[src/rtl/shared_vfifo_pkg.sv]
// Shared helpers for the shared_vfifo_1r1w virtual-FIFO bank.
//   safe_clog2  : ceil(log2(n)) clamped to at least 1, so 1-entry or
//                 1-FIFO configurations still get a legal 1-bit field.
//   addr_width  : address width of the shared RAM (fifos * els entries).
package shared_vfifo_pkg;

  function automatic int safe_clog2(input int n);
    return (n <= 1) ? 1 : $clog2(n);
  endfunction

  function automatic int addr_width(input int fifos, input int els);
    return safe_clog2(fifos * els);
  endfunction

endpackage

[src/rtl/shared_vfifo_tracker.sv]
// Pointer/occupancy tracker for one virtual FIFO.
// Ports:
//   clk_i, reset_n_i : clock, asynchronous active-low reset
//   enq, deq         : accepted enqueue / dequeue this cycle
//   wptr             : slot the next enqueue lands in
//   rptr_n           : read pointer after this cycle's dequeue
//   full, empty      : exact occupancy flags (count based, so els_p=1 works)
module shared_vfifo_tracker
  import shared_vfifo_pkg::*;
#(
  parameter int els_p = 4,
  localparam int ptr_w_lp = safe_clog2(els_p)
) (
  input  logic                clk_i,
  input  logic                reset_n_i,
  input  logic                enq,
  input  logic                deq,
  output logic [ptr_w_lp-1:0] wptr,
  output logic [ptr_w_lp-1:0] rptr_n,
  output logic                full,
  output logic                empty
);

  localparam int cnt_w_lp = safe_clog2(els_p + 1);

  logic [ptr_w_lp-1:0] wptr_r, rptr_r;
  logic [cnt_w_lp-1:0] count_r;

  function automatic logic [ptr_w_lp-1:0] ptr_inc(input logic [ptr_w_lp-1:0] p);
    return (p == ptr_w_lp'(els_p - 1)) ? '0 : p + ptr_w_lp'(1);
  endfunction

  assign wptr   = wptr_r;
  assign rptr_n = deq ? ptr_inc(rptr_r) : rptr_r;
  assign full   = (count_r == cnt_w_lp'(els_p));
  assign empty  = (count_r == '0);

  always_ff @(posedge clk_i or negedge reset_n_i) begin
    if (!reset_n_i) begin
      wptr_r  <= '0;
      rptr_r  <= '0;
      count_r <= '0;
    end else begin
      if (enq) wptr_r <= ptr_inc(wptr_r);
      rptr_r <= rptr_n;
      case ({enq, deq})
        2'b10:   count_r <= count_r + cnt_w_lp'(1);
        2'b01:   count_r <= count_r - cnt_w_lp'(1);
        default: count_r <= count_r;
      endcase
    end
  end

endmodule

[src/rtl/shared_vfifo_1r1w.sv]
// Bank of fifos_p virtual FIFOs (els_p deep, width_p wide) sharing one
// 1R1W register-array RAM with registered read. Each FIFO has a head
// register fed by the RAM and a one-entry bypass register used when the
// enqueued element becomes the head immediately, so the RAM never sees a
// same-address read and write.
// Ports:
//   clk_i, reset_n_i : clock, asynchronous active-low reset
//   v_i, enq_id_i, data_i : shared producer enqueue (out-of-range id dropped)
//   ready_param_o    : per-FIFO not full
//   v_o, data_o      : per-FIFO not empty and head element
//   yumi_i           : per-FIFO dequeue, at most one bit per cycle
// Optional macro SHARED_VFIFO_CHECKS_EN adds simulation-only protocol checks.
module shared_vfifo_1r1w
  import shared_vfifo_pkg::*;
#(
  parameter int width_p = 8,
  parameter int els_p   = 4,
  parameter int fifos_p = 3,
  localparam int id_w_lp = safe_clog2(fifos_p)
) (
  input  logic                            clk_i,
  input  logic                            reset_n_i,
  input  logic                            v_i,
  input  logic [id_w_lp-1:0]              enq_id_i,
  input  logic [width_p-1:0]              data_i,
  output logic [fifos_p-1:0]              ready_param_o,
  output logic [fifos_p-1:0]              v_o,
  output logic [fifos_p-1:0][width_p-1:0] data_o,
  input  logic [fifos_p-1:0]              yumi_i
);

  localparam int ptr_w_lp  = safe_clog2(els_p);
  localparam int depth_lp  = fifos_p * els_p;
  localparam int addr_w_lp = addr_width(fifos_p, els_p);

  logic [ptr_w_lp-1:0] wptr   [fifos_p];
  logic [ptr_w_lp-1:0] rptr_n [fifos_p];
  logic [fifos_p-1:0]  full, empty, enq, same;

  logic [fifos_p-1:0][width_p-1:0] bypass_r, head_r, head_n;
  logic [fifos_p-1:0]              bypass_v_r;

  logic                 ram_we, ram_re;
  logic [addr_w_lp-1:0] ram_waddr, ram_raddr;
  logic [id_w_lp-1:0]   rd_id_n, rd_id_r;
  logic                 rd_v_r;
  logic [width_p-1:0]   mem [depth_lp];
  logic [width_p-1:0]   ram_q;

  for (genvar g = 0; g < fifos_p; g++) begin : g_trk
    shared_vfifo_tracker #(.els_p(els_p)) trk (
      .clk_i     (clk_i),
      .reset_n_i (reset_n_i),
      .enq       (enq[g]),
      .deq       (yumi_i[g]),
      .wptr      (wptr[g]),
      .rptr_n    (rptr_n[g]),
      .full      (full[g]),
      .empty     (empty[g])
    );
  end

  assign ready_param_o = ~full;
  assign v_o           = ~empty;

  // Enqueue decode, bypass selection and RAM port muxing. Enqueue is
  // one-hot and yumi is onehot0, so at most one FIFO drives each port.
  always_comb begin
    enq       = '0;
    same      = '0;
    ram_we    = 1'b0;
    ram_waddr = '0;
    ram_re    = 1'b0;
    ram_raddr = '0;
    rd_id_n   = '0;
    for (int i = 0; i < fifos_p; i++) begin
      enq[i]  = v_i && (enq_id_i == id_w_lp'(i)) && !full[i];
      // The incoming element is the head next cycle: keep it out of the RAM.
      same[i] = enq[i] && (wptr[i] == rptr_n[i]);
      if (enq[i] && !same[i]) begin
        ram_we    = 1'b1;
        ram_waddr = addr_w_lp'(i * els_p) + addr_w_lp'(wptr[i]);
      end
      // Another element remains behind the one leaving: fetch it as new head.
      if (yumi_i[i] && (wptr[i] != rptr_n[i])) begin
        ram_re    = 1'b1;
        ram_raddr = addr_w_lp'(i * els_p) + addr_w_lp'(rptr_n[i]);
        rd_id_n   = id_w_lp'(i);
      end
    end
  end

  // RAM data flows straight through to the head in the cycle it returns,
  // giving bubble-free back-to-back dequeues.
  always_comb begin
    head_n = head_r;
    data_o = '0;
    for (int i = 0; i < fifos_p; i++) begin
      if (rd_v_r && (rd_id_r == id_w_lp'(i))) head_n[i] = ram_q;
      data_o[i] = bypass_v_r[i] ? bypass_r[i] : head_n[i];
    end
  end

  always_ff @(posedge clk_i) begin
    if (ram_we) mem[ram_waddr] <= data_i;
    if (ram_re) ram_q <= mem[ram_raddr];
  end

  always_ff @(posedge clk_i or negedge reset_n_i) begin
    if (!reset_n_i) begin
      rd_v_r     <= 1'b0;
      rd_id_r    <= '0;
      bypass_v_r <= '0;
      bypass_r   <= '0;
      head_r     <= '0;
    end else begin
      rd_v_r <= ram_re;
      if (ram_re) rd_id_r <= rd_id_n;
      head_r <= head_n;
      for (int i = 0; i < fifos_p; i++) begin
        if (same[i]) bypass_r[i] <= data_i;
        // Set dominates clear.
        bypass_v_r[i] <= same[i] ? 1'b1 : (yumi_i[i] ? 1'b0 : bypass_v_r[i]);
      end
    end
  end

`ifdef SHARED_VFIFO_CHECKS_EN
  always @(posedge clk_i) begin
    if (reset_n_i) begin
      if (v_i && (int'(enq_id_i) < fifos_p) && full[enq_id_i])
        $error("shared_vfifo_1r1w: enqueue to full fifo %0d", enq_id_i);
      if (v_i && (int'(enq_id_i) >= fifos_p))
        $error("shared_vfifo_1r1w: enq_id_i %0d out of range", enq_id_i);
      if ((yumi_i & empty) != '0)
        $error("shared_vfifo_1r1w: yumi_i on empty fifo (%b)", yumi_i);
      if (!$onehot0(yumi_i))
        $error("shared_vfifo_1r1w: yumi_i not onehot0 (%b)", yumi_i);
      if (ram_we && ram_re && (ram_waddr == ram_raddr))
        $error("shared_vfifo_1r1w: same-address ram read/write at %0d", ram_waddr);
    end
  end
`else
`endif

endmodule

[config.mk]
export PLATFORM = asap7
export DESIGN_NAME = shared_vfifo_1r1w
export DESIGN_NICKNAME = d
export VERILOG_FILES = /design/src/rtl/shared_vfifo_pkg.sv /design/src/rtl/shared_vfifo_tracker.sv /design/src/rtl/shared_vfifo_1r1w.sv
export SDC_FILE = /design/constraint.sdc
export NUM_CORES = 1
export LEC_CHECK = 0
export BUFFER_PORTS_ARGS = -buffer_cell BUFx2_ASAP7_75t_R
export CAP_MARGIN = 20
export CORE_UTILIZATION = 30
export CORNER = TC
export DETAILED_ROUTE_END_ITERATION = 16
export SLEW_MARGIN = 40
export SYNTH_ARGS = -nofsm -noshare
export SYNTH_HDL_FRONTEND = slang
export SYNTH_SLANG_ARGS = --single-unit
[constraint.sdc]
# times in ps, capacitances in fF
create_clock -name clk_i -period 460 [get_ports clk_i]
set_input_delay 92 -clock clk_i [delete_from_list [all_inputs] [get_ports clk_i]]
set_output_delay 92 -clock clk_i [all_outputs]
set_load 5 [all_outputs]
=== Yosys cells after proc, flatten, opt, wreduce, memory -nomap -nowiden ===
Memory sizes are Yosys's and may differ from the RTL's. A register that Yosys moved wholly into a read port is not among the register bits.
Index checks and enable logic that the tools add are counted.

* $add $sub $neg: 16
* Eq/ne operators: 25
* Mux-type cells: 40
* Bitwise operators: 2
* Reductions and logical operators: 35

{| class="wikitable"
|+ Operators with widths
! cell !! number
|-
| 8-bit 2-to-1 mux || 6
|-
| 2-bit 2-to-1 mux || 12
|-
| 2-bit equality test, second input constant || 11
|-
| 1-bit logical AND || 18
|-
| 3-bit case mux with 2 select lines || 3
|-
| 4-bit 2-to-1 mux || 4
|-
| 1-bit 2-to-1 mux || 15
|-
| 2-bit by 1-bit adder with 2-bit output, second input constant || 6
|-
| 2-bit nonzero test || 6
|-
| 2-bit by 1-bit equality test with 1-bit output, second input constant || 5
|-
| 3-bit by 1-bit adder with 3-bit output, second input constant || 3
|-
| 3-bit equality test, second input constant || 3
|-
| 3-bit logical NOT || 3
|-
| 3-bit by 1-bit subtractor with 3-bit output, second input constant || 3
|-
| 3-bit by 2-bit adder with 4-bit output, first input constant || 2
|-
| 4-bit by 2-bit adder with 4-bit output, first input constant || 2
|-
| 2-bit equality test || 3
|-
| 1-bit logical NOT || 6
|-
| 2-bit inequality test || 3
|-
| 3-bit NOT || 2
|-
| 2-bit logical NOT || 2
|}

* Bits in registers: 75
* Memory bits (writable): 96
* Bits of input ports: 16
* Output and inout port bits: 30
* Logic and storage cells: 139
* Memories: 1

{| class="wikitable"
|+ Memories
! memory !! depth !! bits a word !! rd ports !! clocked after memory_dff !! wr ports !! RTL line !! RTL
|-
| mem || 12 || 8 || 1 || 1 || 1 || shared_vfifo_1r1w.sv:47 || <nowiki>logic [width_p-1:0] mem [depth_lp];</nowiki>
|}

=== Depth between registers and ports, before layout ===
* Depth in word-level cells: 12
* Gate-level depth with buffers: 11
* Mapped depth without buffers: 7

=== By module ===
A second synthesis with hierarchy kept.

* Cell total of the unflattened synthesis: 905
* Area, all modules: 128.508 um^2

{| class="wikitable"
|+ Modules (own cells, without submodules)
! module !! instances !! cells an instance !! area each (um^2) !! seq. area each (um^2)
|-
| shared_vfifo_1r1w || 1 || 806 || 112.762 || 50.797
|-
| shared_vfifo_tracker || 3 || 33 || 5.249 || 2.654
|}

=== Worst setup path after synthesis ===
Ideal clock, no wire load.

* Path kind: input to register
* From: input port yumi_i[2]
* To: memory mem[5][6]
* Library setup time: 18.2 ps
* Arrival: 369.5 ps
* Required time: 441.8 ps
* Setup slack: 72.3 ps
* Cell stages on the path: 11
* Path buffers: 4
* Cells stage by stage: BUFx3 > INVx1 > AND3x1 > INVx1 > AND4x1 > BUFx3 > OR4x1 > BUFx2 > BUFx2 > NAND2x1 > OA21x2

* Cells in the longest elaborated chain, start to end: 8
* Elaborated cells between the ends (all ways): 9
* Classes of those cells: eq/ne: 1; mux: 5; reduce/logical: 3

{| class="wikitable"
|+ Ends and longest elaborated chain
! element !! RTL line !! RTL
|-
| from (decl) || shared_vfifo_1r1w.sv:29 || <nowiki>input logic [fifos_p-1:0] yumi_i</nowiki>
|-
| 2-bit 2-to-1 mux * || shared_vfifo_tracker.sv:34 || <nowiki>assign rptr_n = deq ? ptr_inc(rptr_r) : rptr_r;</nowiki>
|-
| 2-bit equality test * || shared_vfifo_1r1w.sv:79 || <nowiki>same[i] = enq[i] && (wptr[i] == rptr_n[i]);</nowiki>
|-
| 1-bit logical AND * || shared_vfifo_1r1w.sv:79 ||
|-
| 1-bit logical NOT * || shared_vfifo_1r1w.sv:80 || <nowiki>if (enq[i] && !same[i]) begin</nowiki>
|-
| 1-bit logical AND * || shared_vfifo_1r1w.sv:80 ||
|-
| 1-bit 2-to-1 mux || shared_vfifo_1r1w.sv:80 ||
|-
| 1-bit 2-to-1 mux || shared_vfifo_1r1w.sv:105 || <nowiki>if (ram_we) mem[ram_waddr] <= data_i;</nowiki>
|-
| 1-bit 2-to-1 mux (not written as such) || shared_vfifo_1r1w.sv:105 ||
|-
| to (decl) || shared_vfifo_1r1w.sv:47 ||
|}

Every way passes the cells marked *; elsewhere a longest branch is shown, timed or not.

=== Worst setup path in the final report ===
* From: register g_trk[1].trk.wptr_r[1]
* To: register ram_q[7], read port of mem

* Cells in the longest elaborated chain, start to end: 4
* Elaborated cells between the ends (all ways): 6
* Classes of those cells: eq/ne: 1; mux: 4; reduce/logical: 1

{| class="wikitable"
|+ Ends and longest elaborated chain
! element !! RTL line !! RTL
|-
| from (decl) || shared_vfifo_tracker.sv:26 || <nowiki>logic [ptr_w_lp-1:0] wptr_r, rptr_r;</nowiki>
|-
| from (signal assigned) || shared_vfifo_tracker.sv:44 || <nowiki>if (enq) wptr_r <= ptr_inc(wptr_r);</nowiki>
|-
| 2-bit inequality test * || shared_vfifo_1r1w.sv:85 || <nowiki>if (yumi_i[i] && (wptr[i] != rptr_n[i])) begin</nowiki>
|-
| 1-bit logical AND * || shared_vfifo_1r1w.sv:85 ||
|-
| 4-bit 2-to-1 mux / 1-bit 2-to-1 mux (equally long branches) (2 in series) || shared_vfifo_1r1w.sv:85 ||
|-
| to (decl) || shared_vfifo_1r1w.sv:48 || <nowiki>logic [width_p-1:0] ram_q;</nowiki>
|}

Marked as above.
A chain may end at the register's enable or synchronous reset.

==> out/metrics.yaml <==
outcome:
  status: "complete, no violations"
timing:
  fin_ws_ps: 27.2
  setup_tns_ps: 0
  finClkSkew_ps: 6.34
  period_share: 0.941
  hold_slack_ps: 21.2
  min_period_ps: 433
  rsz0062_at_grt: "no"
  slew_headroom: 0.471
  max_slew.worst_pin.slew_ps: 169
  hold_viol_final: 0
  slew_violations: 0
  fmax_mhz: 2310
  setup_viol: 0
clock_network:
  htree_levels: 4
  cts-hold-fix-buffers: 0
  cts.sinks: 179
  cts_buffer_depth: 2
  cts-root-buf: "BUFx4"
  cts_tree: "built"
  cts_setup_buffers: 0
  clk_pin_slew_ps: 18
  numCtsBuffers: 17
  clk_latency_ps: 87
  post_cts_resized: 0
finish:
  final_area_um2: 146
  nNetsFinal: 1076
  area_growth_pct: 10.3
  diodes: 0
  drive_gt1_frac: 0.294
flow_run:
  maxCapViolations: 0
placed_design:
  place_area_um2: 140
  portBuffers: 45
  place_ws_ps: 31.9
  dpl.hpwl_um: 1990
  place.gp.congestion: 0.566
route:
  ant_nets: 0
  wire_per_inst_um: 2.34
  drc: 0
  vias_per_cell: 7.19
  drt_pass1_iterations: 4
  routed_wl_um: 2870
  vias: 8816
  drtIter0Drc: 268
worst_setup_path:
  startpoint_type: "flop"
  crit_family: "compound AO/OA/AOI/OAI gates"
  critical_path_class: "flop to flop"
  endpoint: "ram_q[7]$_DFFE_PP_"
  crit_start: "g_trk[1].trk.wptr[1]$_DFFE_PN0P_"
  worstPathArrival_ps: 511
  cp.depth: 8
  r2r_start: "g_trk[1].trk.wptr[1]$_DFFE_PN0P_"
  cpMaxStageDelayCell: "DFFASRHQNx1"
  crit_chain: "XNOR2x1 > OA211x2 > OR5x1 > AO21x2 > BUFx6f > OA21x2 > AO32x1 > OA31x2"
  cp_max_fo: 43
  required_ps: 538
  r2r_end: "ram_q[7]$_DFFE_PP_"
  crit_buf_inv: 1
  end_kind: "flop"
  slowest_delay_ps: 84
  reg2reg_setup_slack_ps: 27
  rr_worst_depth: 8
floorplan:
  coreArea_um2: 436
  start_util: 0.304
  die_area_um2: 529
  die_x_um: 23.0
  die_y_um: 23.0
  ios: 46
  row_count: 77
synth:
  synth_top_cell_area_share: 0.229
  yosys-top-cells-area: "DFFHQNx1 23%, DFFASRHQNx1 21%, OA21x2 7.6%"
  ys_warn_count: 1
  synthTopCellsByCount: "115 x NAND2x1, 104 x DFFHQNx1, 99 x AO21x1, 99 x OA21x2, 96 x INVx1"
  async_reset_ff_frac: 0.419
  syn_inst: 963
  synth.avg_cell_area_um2: 0.137
  yosysTopAreaCell: "DFFHQNx1"
  yosysMostFrequentCell: "NAND2x1"
  ys.flop_type: "DFFHQNx1"
  ys_ff_latch: 179
  syn_area_um2: 132
  synth_cell_types: 36
  seq_area_frac_synth: 0.444
global_routing:
  grt_max_degree: 76
  grt_pass1_wl_um: 4370
  grt_overflow: 0
  grt_use_total: 0.0657
  grt_pass1_vias: 7802
pwr:
  peakVddDrop_uv: 6260
  power_leakage_nw: 111
  powerDensity_nw_per_um2: 19400
min_path:
  hold_path.class: "primary input to async pin"
==> worst min-delay path by stage <==
stage | from | to | slack, ps
final | reset_n_i | bypass_r[17]$_DFFE_PN0P_ | 21
after CTS | yumi_i[2] | bypass_v_r[2]$_DFFE_PN0P_ | 40
after global placement | head_r[12]$_DFF_PN0_ | head_r[12]$_DFF_PN0_ | 55
after detailed placement | head_r[14]$_DFF_PN0_ | head_r[14]$_DFF_PN0_ | 55
after floorplan | head_r[0]$_DFF_PN0_ | head_r[0]$_DFF_PN0_ | 54
after global routing | reset_n_i | bypass_r[17]$_DFFE_PN0P_ | 15
==> registers in the layout (all words and copies together), names as in the netlist <==
name	count
g_trk.trk.wptr	6
rd_id_r	2
ram_q	8
g_trk.trk.rptr_r	6
bypass_r	24
g_trk.trk.count_r	9
bypass_v_r	3
head_r	24
mem	96
rd_v_r	1
==> cell type report <==
class	count	area, um2
inverter	96	4.20
timing repair buffer	69	6.04
sequential	179	58.8
multi-input combinational	622	64.1
clock inverter	12	1.34
tap	154	4.49
fill	1991	290
clock buffer	20	3.85
tie	75	3.28
==> layer usage <==
metal  vias up  track usage  wire, um
M1        3341            -         -
M2        4960        0.168      1240
M3         459        0.122      1320
M4          56       0.0141       223
M5           0       0.0182        93
M6           0            0         0
M7           -            0         0
==> stage by stage <==
step	cells	util	power (mW)
5_1_grt	1227	0.335	2.93
3_5_place_dp	1191	0.321	2.47
3_3_place_gp	1191	0.321	2.46
6_report	1227	0.335	2.83
2_1_floorplan	1037	-	2.28
4_1_cts	1223	0.333	2.84
==> kinds of logic (layout without fill, tap and decap cells) <==
| kind of cell | count (synthesis) | after routing | synth area share |
|---|---|---|---|
| XOR/XNOR | 31 | 31 | 0.0377 |
| flip-flops | 179 | 179 | 0.444 |
| buffers and inverters | 161 | 197 | 0.0716 |
| AO/OA/AOI/OAI | 291 | 291 | 0.244 |
| AND/OR/NAND/NOR | 300 | 300 | 0.202 |
| other | 1 | 75 | 0.000330 |
==> cell usage in the layout, fill, tap and decap left out, drive strengths merged <==
cell type and instances:
AO31 2, AO221 2, AND4 7, XOR2 5, NAND2 115, OAI21 7
OR4 14, DFFHQN 104, AOI221 12, AOI21 30, CKINVDC 1, AO211 4
OR5 1, OR2 5, XNOR2 26, AND3 59, BUF 89, AO32 8
INV 107, NAND3 1, DFFASRHQN 75, TIEHI 75, AO21 99, NOR3 2
NOR2 38, OAI22 2, OR3 10, AND2 48, OA211 17, OA21 99
OA31 8, AO22 1
==> where the power goes <==
part	switching (mW)	total, mW	leakage, nW	internal (mW)
registers	0.186	1.03	37.3	0.841
clock network	0.186	0.372	7.07	0.186
logic	0.750	1.44	66.7	0.686
(Power assumes the default switching activity.)
